`src/rtl/argmax_select.sv`:
```
// Streams LENGTH IEEE-754 single-precision words from the activation BRAM and
// writes the index and bits of the largest non-NaN value to the result BRAM.
module argmax_select #(
    parameter int BRAM_WIDTH = 32,
    parameter int WORD_BYTES = 4,
    parameter int ADDR_WIDTH = 12,
    parameter int LENGTH     = 512
) (
    input  logic                  clk,
    input  logic                  reset,
    input  logic [31:0]           ps_control,
    output logic [31:0]           pl_status,
    output logic [ADDR_WIDTH-1:0] bram_addr_in,
    input  logic [BRAM_WIDTH-1:0] bram_rddata_in,
    output logic [BRAM_WIDTH-1:0] bram_wrdata_in,
    output logic [WORD_BYTES-1:0] bram_we_in,
    output logic [ADDR_WIDTH-1:0] bram_addr_out,
    input  logic [BRAM_WIDTH-1:0] bram_rddata_out,
    output logic [BRAM_WIDTH-1:0] bram_wrdata_out,
    output logic [WORD_BYTES-1:0] bram_we_out
);

    localparam logic [ADDR_WIDTH-1:0] LAST_IDX   = ADDR_WIDTH'(LENGTH - 1);
    localparam logic [ADDR_WIDTH-1:0] ADDR_STEP  = ADDR_WIDTH'(WORD_BYTES);
    localparam logic [BRAM_WIDTH-1:0] SIGN_BIT   = {1'b1, {(BRAM_WIDTH-1){1'b0}}};
    localparam logic [BRAM_WIDTH-1:0] NO_IDX     = '1;
    localparam logic [BRAM_WIDTH-1:0] QUIET_NAN  = BRAM_WIDTH'(32'h7FC0_0000);

    typedef enum logic [2:0] {
        IDLE,
        READ,
        DRAIN,
        WR_IDX,
        WR_VAL,
        DONE
    } state_t;

    state_t state;
    state_t next_state;

    logic                  start;
    logic [ADDR_WIDTH-1:0] addr;
    logic [ADDR_WIDTH-1:0] rd_idx;
    logic                  rd_vld;
    logic [ADDR_WIDTH-1:0] dat_idx;
    logic                  dat_vld;
    logic                  best_valid;
    logic [BRAM_WIDTH-1:0] best_val;
    logic [ADDR_WIDTH-1:0] best_idx;
    logic                  nan_seen;
    logic                  word_is_nan;
    logic                  word_wins;
    logic                  unused_bits;

    // Maps float bits onto an unsigned key with the same ordering as the values.
    function automatic logic [BRAM_WIDTH-1:0] order_key(input logic [BRAM_WIDTH-1:0] x);
        return x[BRAM_WIDTH-1] ? ~x : (x ^ SIGN_BIT);
    endfunction

    assign start       = ps_control[0];
    assign unused_bits = ^{ps_control[31:1], bram_rddata_out};

    assign word_is_nan = (bram_rddata_in[30:23] == 8'hFF) && (bram_rddata_in[22:0] != 23'd0);
    assign word_wins   = !best_valid || (order_key(bram_rddata_in) > order_key(best_val));

    always_ff @(posedge clk or negedge reset) begin
        if (!reset) begin
            state <= IDLE;
        end else begin
            state <= next_state;
        end
    end

    always_comb begin
        next_state      = state;
        bram_we_out     = '0;
        bram_addr_out   = '0;
        bram_wrdata_out = '0;
        unique case (state)
            IDLE: begin
                if (start) begin
                    next_state = READ;
                end
            end
            READ: begin
                if (rd_idx == LAST_IDX) begin
                    next_state = DRAIN;
                end
            end
            DRAIN: begin
                next_state = WR_IDX;
            end
            WR_IDX: begin
                bram_we_out     = '1;
                bram_addr_out   = '0;
                bram_wrdata_out = best_valid ? BRAM_WIDTH'(best_idx) : NO_IDX;
                next_state      = WR_VAL;
            end
            WR_VAL: begin
                bram_we_out     = '1;
                bram_addr_out   = ADDR_STEP;
                bram_wrdata_out = best_valid ? best_val : QUIET_NAN;
                next_state      = DONE;
            end
            DONE: begin
                if (!start) begin
                    next_state = IDLE;
                end
            end
            default: begin
                next_state = IDLE;
            end
        endcase
    end

    // Read issue, one-cycle BRAM latency alignment and running best tracking.
    always_ff @(posedge clk or negedge reset) begin
        if (!reset) begin
            addr       <= '0;
            rd_idx     <= '0;
            rd_vld     <= 1'b0;
            dat_idx    <= '0;
            dat_vld    <= 1'b0;
            best_valid <= 1'b0;
            best_val   <= '0;
            best_idx   <= '0;
            nan_seen   <= 1'b0;
        end else begin
            rd_vld  <= 1'b0;
            dat_vld <= rd_vld;
            dat_idx <= rd_idx;
            if (state == IDLE && start) begin
                addr       <= '0;
                rd_idx     <= '0;
                rd_vld     <= 1'b1;
                best_valid <= 1'b0;
                nan_seen   <= 1'b0;
            end else if (state == READ && rd_idx != LAST_IDX) begin
                addr   <= addr + ADDR_STEP;
                rd_idx <= rd_idx + 1'b1;
                rd_vld <= 1'b1;
            end
            if (dat_vld) begin
                if (word_is_nan) begin
                    nan_seen <= 1'b1;
                end else if (word_wins) begin
                    best_valid <= 1'b1;
                    best_val   <= bram_rddata_in;
                    best_idx   <= dat_idx;
                end
            end
        end
    end

    assign bram_addr_in   = addr;
    assign bram_wrdata_in = '0;
    assign bram_we_in     = '0;
    assign pl_status      = {30'd0, nan_seen, (state == DONE)};

endmodule

```
`config.mk`:
```
export PLATFORM = asap7
export DESIGN_NAME = argmax_select
export DESIGN_NICKNAME = d
export VERILOG_FILES = /design/src/rtl/argmax_select.sv
export SDC_FILE = /design/constraint.sdc
export NUM_CORES = 1
export LEC_CHECK = 0
export BUFFER_PORTS_ARGS = -buffer_cell BUFx4_ASAP7_75t_R
export CORE_MARGIN = 1.5
export CORE_UTILIZATION = 43
export CORNER = TC
export CTS_BUF_LIST = BUFx4_ASAP7_75t_R BUFx8_ASAP7_75t_R
export CTS_CLUSTER_DIAMETER = 10
export CTS_CLUSTER_SIZE = 28
export DETAILED_ROUTE_END_ITERATION = 12
export GPL_TIMING_DRIVEN = 1
export HOLD_SLACK_MARGIN = 2.0
export PLACE_DENSITY = 0.68
export SLEW_MARGIN = 20
export SYNTH_ARGS = -nofsm -noshare
export SYNTH_HDL_FRONTEND = slang
export SYNTH_SLANG_ARGS = --single-unit
```
`constraint.sdc`:
```
# times in ps, capacitances in fF
create_clock -name clk -period 705 [get_ports clk]
set_input_delay 35.25 -clock clk [delete_from_list [all_inputs] [get_ports clk]]
set_output_delay 35.25 -clock clk [all_outputs]
set_load 1 [all_outputs]
```
---- Yosys cells after proc, flatten, opt, wreduce, memory -nomap -nowiden ----
Cells that the tools add are included.
word-level totals
  word-level logic and storage cells ...... 64
  output and inout bits ................... 128
  bits of input ports ..................... 98
  register bits ........................... 87
cells by class
  order comparisons ....................... 1
  bitwise gates (word level) .............. 5
  muxes and demuxes ....................... 24
  equal/unequal tests ..................... 11
  $add $sub $neg .......................... 2
  reductions and logical operators ........ 11
operator list
  cell                   count
  $mux 32                4
  $not 32->32            2
  $pmux 32 s2            1
  $mux 12                4
  $gt 32x32->1           1
  $reduce_bool 23->1     1
  $pmux 3 s6             1
  $add 12x1->12 const B  1
  $add 12x3->12 const B  1
  $eq 12x9->1 const B    1
  $mux 3                 4
  $ne 12x9->1 const B    1
  $mux 1                 9
  $eq 8x8->1 const B     1
  $eq 3x2->1 const B     2
  $eq 3x3->1 const B     2
  $ne 2x2->1 const B     3
  $reduce_and 3->1       2
  $mux 4                 1
  $eq 3x1->1 const B     1
  $logic_and 1x1->1      3
  $logic_not 3->1        1
  $not 1->1              3
  $reduce_bool 2->1      1
  other kinds (3)        3

---- Depth between registers and ports, before layout ----
Gate-level depths: netlist (run 1).
  word-level depth ........................ 7
  mapped depth ............................ 12
  gate-level depth less buffers ........... 8

---- Worst setup path after synthesis (run 1) ----
No wires, ideal clock.
  path kind ............................... reg2reg
  start point ............................. register best_val[31]
  end point ............................... register best_val[10]
  buffers on the path ..................... 3
  slack ................................... 290.2 ps
  arrival ................................. 395.8 ps
  stages on the path, launching flop included .. 11
  clock period less this slack ............ 414.8 ps
  setup time .............................. 19.0 ps
  data required time ...................... 686.0 ps
  path through ............................ DFFASRHQNx1 > BUFx6f > XNOR2x1 > XNOR2x2 > OA211x2 > AO222x2 > AO21x1 > BUFx3 > NOR2x2 > BUFx6f > AO211x2
between the ends
  word-level cells in the longest chain between the ends .. 5
  elaborated cells between the ends (all ways) .. 6
  those cells by class .................... 1 x order compare; 1 x mux; 2 x bitwise; 2 x reduce/logical
ends and longest elaborated chain
  element                                                           line  text
  from (decl)                                                       48    logic [BRAM_WIDTH-1:0] best_val;
  from (signal assigned)                                            148   best_val <= bram_rddata_in;
  $not 1->1 (no source line) / $not 32->32 (equally long branches)  n/a
  $mux 32 (*)                                                       57    return x[BRAM_WIDTH-1] ? ~x : (x ^ SIGN_BIT);
  $gt 32x32->1 (*)                                                  64    assign word_wins = !best_valid || (order_key(bram_rddata_in) > order_key(best_val));
  $logic_or 1x1->1 (*)                                              64
  $reduce_and 3->1 (no source line) (*)                             n/a
Mark *: on every way between the ends. The rest lies on a longest branch, timed or not.
A chain may end at the register's enable or synchronous reset.

---- Worst setup path in the final report (run 1) ----
  start point ............................. register best_val[31]
  end point ............................... register best_val[27]
The elaborated chain is that of the path after synthesis.

==> flow_metrics.tcl, run 1 <==
set metrics [dict create \
    seq_area_um2 32.2 \
    yosys-top-cells-area "DFFASRHQNx1, BUFx2, AO221x1" \
    synth_flop_cell "DFFASRHQNx1" \
    dpl.hpwl_mm 1.80 \
    hold_violations 0 \
    synth_most_common_cell "BUFx2" \
    crit_path_cell_trace "BUFx3 -> XNOR2x2 -> OA222x2 -> AND4x1 -> AND4x1 -> AND2x2 -> AND4x2 -> AO221x1 -> AO211x2" \
    cts_tree "done" \
    pre_cts_ws_ps 144 \
    h-tree-depth 3 \
    io_buffers 83 \
    yosysSeqAreaShare 0.278 \
    worst_pin_slew_ps 232 \
    num_vias 8460 \
    grt_pass1_wl_mm 4.03 \
    area_growth_pct 8.69 \
    ys_seq_elements 85 \
    die_h_um 19.4 \
    cts-buffers-inserted 9 \
    multi_input_comb_area_um2 69.4 \
    end_kind "register" \
    crit_required_ps 754 \
    cp.arrival_ps 620 \
    rows 60 \
    drive_gt1_frac 0.354 \
    p_per_area_nw_per_um2 6590 \
    clkLatencyLatePin_ps 69 \
    grt_usage 0.0814 \
    reg2reg_depth 9 \
    rr_startpoint "best_val[31]" \
    die_w_um 19.4 \
    start_util 0.437 \
    fin_cells 1088 \
    critPathMostFrequentCell "AND4x1" \
    cts_setup_buffers 0 \
    dr.pass1.iters 4 \
    cts_sinks 85 \
    period_needed_ps 571 \
    slew-limit-headroom 0.274 \
    drt_iter0_markers 235 \
    diodes 0 \
    path_max_fanout 45 \
    core-area_um2 265 \
    whs_ps 0.293 \
    drc 0 \
    yosysWarnings 1 \
    fin_nets 1061 \
    cap_violations 0 \
    grt_setup_unrepaired "false" \
    clkTransAtPathRegs_ps 29 \
    cts_root_buf "BUFx4" \
    fillerInstances 1405 \
    detail-route-antenna-nets 0 \
    synth_top_area_cell "DFFASRHQNx1" \
    endpoint "best_val[27]" \
    syn_area_um2 116 \
    cp-start-kind "register" \
    synth.distinct_cells 44 \
    fin_util 0.475 \
    cts_buffer_depth 2 \
    fin_ws_ps 134 \
    io-pin-count 226 \
    grt_start_max_net_pins 86 \
    syn_inst 853 \
    status "completed" \
    ir_drop_mv 3.27 \
    setup_violations 0 \
    die-area_um2 377 \
    r2r-end "best_val[27]" \
    startpoint "best_val[31]" \
    drv_slew 0 \
    wl_per_cell_um 2.41 \
    fin_worst_skew_ps 6.87 \
    slowest_delay_ps 111 \
    clock.fmax_ghz 1.75 \
    drt_wl_total_mm 2.63 \
    hold_class "in2async" \
    synthArstFlopShare 1.00 \
    leakage_nw 93.4 \
    yosysTopAreaCellShare 0.278 \
    grt_pass1_vias 7480 \
    grt_overflow 0 \
    syn_avg_cell_area_um2 0.136 \
    rrSetupSlack_ps 134 \
    final.setup.tns_ps 0 \
    fin_crit_sh 0.810 \
    synth_commonest_cells "BUFx2, DFFASRHQNx1, NOR2x1" \
    viasPerCell 7.78 \
    place_inst 1071 \
    crit_type "reg2reg" \
    crit_path_top_delay_cell "DFFASRHQNx1" \
    gp_congestion 0.544 \
    cts_resized 0 \
]
==> sequential cells by signal, indices dropped and copies added (netlist names) <==
register and flops:
best_val 32, best_idx 12, dat_idx 12, rd_idx 12
bram_addr_in 10, state 3, best_valid 1, dat_vld 1
nan_seen 1, rd_vld 1
==> logic make-up (layout without fill, tap and decap cells) <==
logic type,count (synthesis),count (layout),synth area share
XOR/XNOR,77,77,0.107
adder cells (fa/ha/maj),1,1,0.00113
AO/OA/AOI/OAI,252,252,0.312
buffers and inverters,208,161,0.123
other,2,164,0.000755
flip-flops,85,85,0.278
AND/OR/NAND/NOR,228,228,0.179
==> worst min-delay path by stage <==
stage                         to
finish              best_val[28]
global route        best_val[27]
CTS                 best_val[28]
detailed placement       dat_vld
global placement         dat_vld
floorplan            best_idx[0]
==> worst max-delay path, delay by kind of cell (launching register included) <==
family,cells,cell delay (ps)
flip-flops,1,111
AO/OA/AOI/OAI,3,117
buffers and inverters,1,63
AND/OR/NAND/NOR,4,206
XOR/XNOR,1,42
==> stage by stage <==
stage	area (µm²)	power [W]
after global placement	124	0.000736
after global routing	126	0.000862
after floorplan	123	0.000713
after CTS	126	0.000830
after detailed placement	124	0.000740
final	126	0.000830
==> cell type report <==
class / count / area share
clock buffers: 10 / 0.00810
clock inverters: 6 / 0.00845
inverters: 53 / 0.0184
multi-input cells: 558 / 0.551
flip-flops and latches: 85 / 0.256
well taps: 120 / 0.0278
tie cells: 164 / 0.0569
repair buffers: 92 / 0.0738
==> layer usage <==
| metal | track usage | vias up | wire length, µm |
|---|---|---|---|
| M1 | - | 3038 | - |
| M2 | 0.181 | 4754 | 950 |
| M3 | 0.167 | 549 | 1320 |
| M4 | 0.0196 | 119 | 233 |
| M5 | 0.0288 | 0 | 126 |
| M6 | 0 | 0 | 0 |
| M7 | 0 | - | 0 |
==> power breakdown <==
group / total (W) / switching [W] / internal, W
Combinational: 0.000506 / 0.000239 / 0.000267
Clock: 0.0000900 / 0.0000586 / 0.0000314
Sequential: 0.000234 / 0.0000626 / 0.000171
Total: 0.000830 / 0.000360 / 0.000469
==> layout by cell type, fill, tap and decap left out, drive strengths merged, types with 9 or more instances in the layout <==
| master | instances |
|---|---|
| AND2 | 25 |
| AND3 | 53 |
| AND4 | 10 |
| AO21 | 14 |
| AO211 | 30 |
| AO221 | 49 |
| AOI211 | 15 |
| BUF | 102 |
| DFFASRHQN | 85 |
| INV | 57 |
| NAND2 | 28 |
| NOR2 | 59 |
| OA21 | 15 |
| OA211 | 56 |
| OAI21 | 21 |
| OAI22 | 16 |
| OR2 | 19 |
| OR3 | 17 |
| OR4 | 9 |
| TIEHI | 85 |
| TIELO | 79 |
| XNOR2 | 45 |
| XOR2 | 32 |
==> what timing repair did <==
action                                  CTS  global route
endpoints found under the setup margin    0             0
endpoints found under the hold margin     1             0
hold buffers                              1             0
Note: power is estimated with default switching activity, not from simulation.
==> run 2, diff against run 1 <==
==> constraint.sdc (replaced) <==
# times in ps, capacitances in fF
create_clock -name clk -period 560 [get_ports clk]
set_input_delay 28 -clock clk [delete_from_list [all_inputs] [get_ports clk]]
set_output_delay 28 -clock clk [all_outputs]
set_load 1 [all_outputs]
==> run 2 against run 1 <==
Maximum frequency grew 12%. Sequential share of layout area shrank 0.056 points. Setup slack lost 84 ps. Clock power grew 19%. Non-clock buffer count grew 5. Final area grew 0.22%. Critical path type unchanged. Die area is the same.
==> flow_metrics.tcl, run 2 (synthesis results as in run 1) <==
set metrics [dict create \
    hold_class "in2reg" \
    layout_commonest_cell "BUFx4" \
    startpoint "best_val[31]" \
    core-area_um2 265 \
    largest_reg_flops 32 \
    swShare 0.434 \
    path_max_fanout 44 \
    crit_type "reg2reg" \
    end_kind "register" \
    rrSetupSlack_ps 50 \
    die_h_um 19.4 \
    drt_wl_total_mm 2.65 \
    start_util 0.437 \
    fin_crit_sh 0.911 \
    rows 60 \
    p_sw_w 0.000454 \
    whs_ps 10.6 \
    hold_path_end "best_val[0]" \
    clkTransAtPathRegs_ps 29 \
    hold_depth 4 \
    area_growth_pct 8.93 \
    detail-route-antenna-nets 0 \
    layout_common_cells "BUFx4, DFFASRHQNx1, TIEHIx1" \
    crit_required_ps 609 \
    crit_path_cell_trace "INVx1 -> OA211x2 -> OA21x2 -> AND5x1 -> AND3x1 -> OA21x2 -> BUFx3 -> OA211x2 -> AO211x2" \
    power_frac_comb 0.616 \
    final.setup.tns_ps 0 \
    cts_tree "done" \
    io_buffers 83 \
    crit_path_top_delay_cell "DFFASRHQNx1" \
    cts_root_buf "BUFx4" \
    die-area_um2 377 \
    clock.fmax_ghz 1.96 \
    dpl.hpwl_mm 1.84 \
    leakage_nw 94.2 \
    drive_gt1_frac 0.357 \
    ir_drop_mv 3.67 \
    p_int_w 0.000591 \
    hold_violations 0 \
    worst_pin_slew_ps 213 \
    slowest_delay_ps 102 \
    clkLatencyLatePin_ps 67 \
    cts_buffer_depth 2 \
    fin_worst_skew_ps 5.19 \
    fin_nets 1066 \
    grt_usage 0.0818 \
    grt_pass1_vias 7744 \
    drc 0 \
    grt_setup_unrepaired "false" \
    fillerInstances 1384 \
    cts_sinks 85 \
    p_per_area_nw_per_um2 8280 \
    period_needed_ps 510 \
    r2r-end "best_val[29]" \
    drv_slew 0 \
    wl_per_cell_um 2.42 \
    die_w_um 19.4 \
    cts-buffers-inserted 9 \
    power_frac_clock 0.103 \
    dr.pass1.iters 4 \
    grt_overflow 0 \
    setup_violations 0 \
    reg2reg_depth 9 \
    regMostFlops "best_val" \
    cap_violations 0 \
    rr_startpoint "best_val[31]" \
    grt_start_max_net_pins 86 \
    status "completed" \
    io-pin-count 226 \
    h-tree-depth 3 \
    gp_congestion 0.576 \
    diodes 0 \
    fin_util 0.476 \
    slew-limit-headroom 0.333 \
    cp-start-kind "register" \
    num_vias 8479 \
    drt_iter0_markers 211 \
    cp.arrival_ps 559 \
    seqPwrFrac 0.281 \
    viasPerCell 7.76 \
    grt_pass1_wl_mm 4.08 \
    hold_start "bram_rddata_in[0]" \
]
==> run 2: metrics by stage <==
stage               area [µm²]  setup slack [ps]  power [W]  cells
floorplan                  123               145   0.000898   1015
global placement           124              65.2   0.000932   1074
detailed placement         124              61.4   0.000938   1074
CTS                        126              56.2    0.00105   1092
global route               126              40.2    0.00108   1092
finish                     126              49.7    0.00105   1092
==> run 2: worst max-delay path by stage <==
stage | to | slack (ps) | cells past startpoint
finish | best_val[29] | 50 | 9
global route | best_val[29] | 40 | 9
CTS | best_val[29] | 56 | 9
detailed placement | best_val[29] | 61 | 9
global placement | best_val[29] | 65 | 9
floorplan | best_val[10] | 145 | 10
==> run 2: layout make-up <==
cell class                 count  area [µm²]  share of cell area
clock buffer                   9       0.919             0.00728
clock inverter                 6       0.802             0.00635
inverter                      53        2.32              0.0184
multi-input combinational    558        69.4               0.549
sequential                    85        32.2               0.255
tap                          120        3.50              0.0277
tie                          164        7.17              0.0568
timing repair buffer          97        9.94              0.0788
==> run 2: critical path, delay by kind of cell (launching register included) <==
| kind | cells | cell delay [ps] |
|---|---|---|
| flops | 1 | 102 |
| compound gates | 5 | 163 |
| simple gates | 2 | 83 |
| buf+inv | 2 | 134 |
==> run 2: metal layers <==
layer  global-route usage  vias to the layer above  wire, µm
M1                      -                     3048         -
M6                      0                        0         0
M2                  0.179                     4738       958
M5                 0.0268                        0       119
M4                 0.0197                      123       239
M7                      0                        -         0
M3                  0.172                      570      1330
==> run 2: power groups by stage <==
stage          sequential [W]  clock (W)  combinational, W
5_1_grt              0.000298   0.000114          0.000670
6_report             0.000294   0.000107          0.000644
2_1_floorplan        0.000268          0          0.000630
4_1_cts              0.000293   0.000109          0.000643
3_5_place_dp         0.000298          0          0.000641
3_3_place_gp         0.000297          0          0.000635
==> run 2: repair_timing <==
item                                   in CTS  in global routing
endpoints found under the hold margin       5                  0
setup buffers                               0                  0
hold buffers                                3                  0
resized for setup                           0                  0
==> run 3, diff against run 2 <==
--- a/config.mk
+++ b/config.mk
@@ -15,6 +15,7 @@
 export DETAILED_ROUTE_END_ITERATION = 12
 export GPL_TIMING_DRIVEN = 1
 export HOLD_SLACK_MARGIN = 2.0
+export MAX_ROUTING_LAYER = M5
 export PLACE_DENSITY = 0.68
 export SLEW_MARGIN = 20
 export SYNTH_ARGS = -nofsm -noshare
==> run 3 against run 2 <==
Hold slack got worse by 6.7 ps. Critical path type unchanged. Combinational power is essentially flat. Non-clock buffer count rose by 2. Clock power rose by 9%.
==> flow_metrics.tcl, run 3 (synthesis results as in run 1) <==
set metrics [dict create \
    power_frac_comb 0.612 \
    die_h_um 19.4 \
    drc 0 \
    grt_start_max_net_pins 86 \
    postCtsHoldBufs 3 \
    crit_path_top_delay_cell "DFFASRHQNx1" \
    worst_pin_slew_ps 215 \
    h-tree-depth 3 \
    place_inst 1074 \
    swShare 0.438 \
    die-area_um2 377 \
    cts_setup_buffers 0 \
    hold_class "in2async" \
    drv_slew 0 \
    wl_m2_mm 1.03 \
    regMostFlops "best_val" \
    p_int_w 0.000595 \
    path_max_fanout 44 \
    cp.arrival_ps 559 \
    gp_congestion 0.643 \
    dr.pass1.iters 4 \
    area_growth_pct 9.73 \
    whs_ps 3.82 \
    leakage_nw 95.3 \
    grt_pass1_vias 7583 \
    crit_path_cell_trace "INVx1 -> OA211x2 -> OA21x2 -> AND5x1 -> AND3x1 -> OA21x2 -> BUFx3 -> OA211x2 -> AO211x2" \
    clkLatencyLatePin_ps 69 \
    rows 60 \
    layout_common_cells "BUFx4, DFFASRHQNx1, TIEHIx1" \
    fin_crit_sh 0.909 \
    p_per_area_nw_per_um2 8310 \
    dpl.hpwl_mm 1.84 \
    cts_root_buf "BUFx4" \
    fin_ws_ps 51.0 \
    grt_pass1_wl_mm 4.06 \
    cts_buffer_depth 2 \
    wl_per_cell_um 2.43 \
    setup_violations 0 \
    viasPerCell 7.75 \
    core-area_um2 265 \
    drt_wl_total_mm 2.66 \
    cap_violations 0 \
    cp-start-kind "register" \
    grt_overflow 0 \
    end_kind "register" \
    fin_cells 1095 \
    die_w_um 19.4 \
    pre_cts_ws_ps 62.5 \
    status "completed" \
    cts-buffers-inserted 9 \
    drt_iter0_markers 230 \
    layout_commonest_cell "BUFx4" \
    diodes 0 \
    ir_drop_mv 4.19 \
    grt_setup_unrepaired "false" \
    m3RoutedLength_mm 1.30 \
    grt_usage 0.106 \
    seqPwrFrac 0.278 \
    io-pin-count 226 \
    fin_util 0.480 \
    largest_reg_flops 32 \
    io_buffers 83 \
    fin_worst_skew_ps 5.65 \
    cp.buffers_inverters 2 \
    period_needed_ps 509 \
    start_util 0.437 \
    power_frac_clock 0.110 \
    drive_gt1_frac 0.359 \
    cts_resized 0 \
    clkTransAtPathRegs_ps 32 \
    critical_path.top_delay_family "compound AO/OA/AOI/OAI gates" \
    detail-route-antenna-nets 0 \
    final.setup.tns_ps 0 \
    hold_violations 0 \
    crit_type "reg2reg" \
    clock.fmax_ghz 1.96 \
    crit_required_ps 610 \
    slowest_delay_ps 103 \
    m4_wirelength_um 182 \
    cts_tree "done" \
    slew-limit-headroom 0.328 \
    p_sw_w 0.000463 \
    fin_nets 1068 \
    num_vias 8487 \
    cts_sinks 85 \
]
## run 3: cell types whose count changed in the layout (fill, tap and decap cells not counted)
cell	before	now
CKINVDCx5p33	0	1
INVx6	2	0
BUFx24	0	1
INVx8	0	2
BUFx2	3	4
INVx4	0	1
INVx2	2	1
## run 3: worst paths after layout
path	slack, ps	start	depth (start not counted)	end
setup / recovery	51	best_val[31]	9	best_val[29]
hold / removal	4	reset	3	best_val[27]
setup reg to reg	51	best_val[31]	9	best_val[29]
hold reg to reg	43	rd_vld	1	dat_vld
max in group asynchronous	461	reset	4	best_val[0]
min in group clk	9	bram_rddata_in[0]	4	best_val[0]
## run 3: stage by stage
stage / total power, W / instance area (µm²)
after floorplan: 0.000898 / 123
after global placement: 0.000932 / 124
after detailed placement: 0.000938 / 124
after CTS: 0.00105 / 127
after global routing: 0.00109 / 127
final: 0.00106 / 127
## run 3: final cells by class
cell class,count,area [µm²]
Tap cell,120,3.50
Multi-Input combinational cell,558,69.4
Inverter,53,2.32
Timing Repair Buffer,99,10.5
Clock inverter,7,1.21
Tie cell,164,7.17
Clock buffer,9,0.919
Sequential cell,85,32.2
Fill cell,1383,138
## run 3: routing by layer
metal / up-vias / part of all wire / global-route usage
M6: 0 / 0 / -
M4: 122 / 0.068 / 0.0141
M5: 0 / 0.055 / 0.0320
M2: 4799 / 0.39 / 0.188
M1: 3053 / - / -
M3: 513 / 0.49 / 0.164
M7: - / 0 / -
## run 3: power groups by stage
stage / combinational [W] / clock [W] / sequential [W]
floorplan: 0.000630 / 0 / 0.000268
global placement: 0.000635 / 0 / 0.000297
detailed placement: 0.000641 / 0 / 0.000297
CTS: 0.000643 / 0.000118 / 0.000293
global route: 0.000673 / 0.000123 / 0.000298
finish: 0.000647 / 0.000117 / 0.000294
## run 3: worst register-to-register path: cells and delay by family (launching register included)
family	cells	stage delay, ps
compound gates	5	172
buf+inv	2	132
flops	1	103
simple gates	2	83
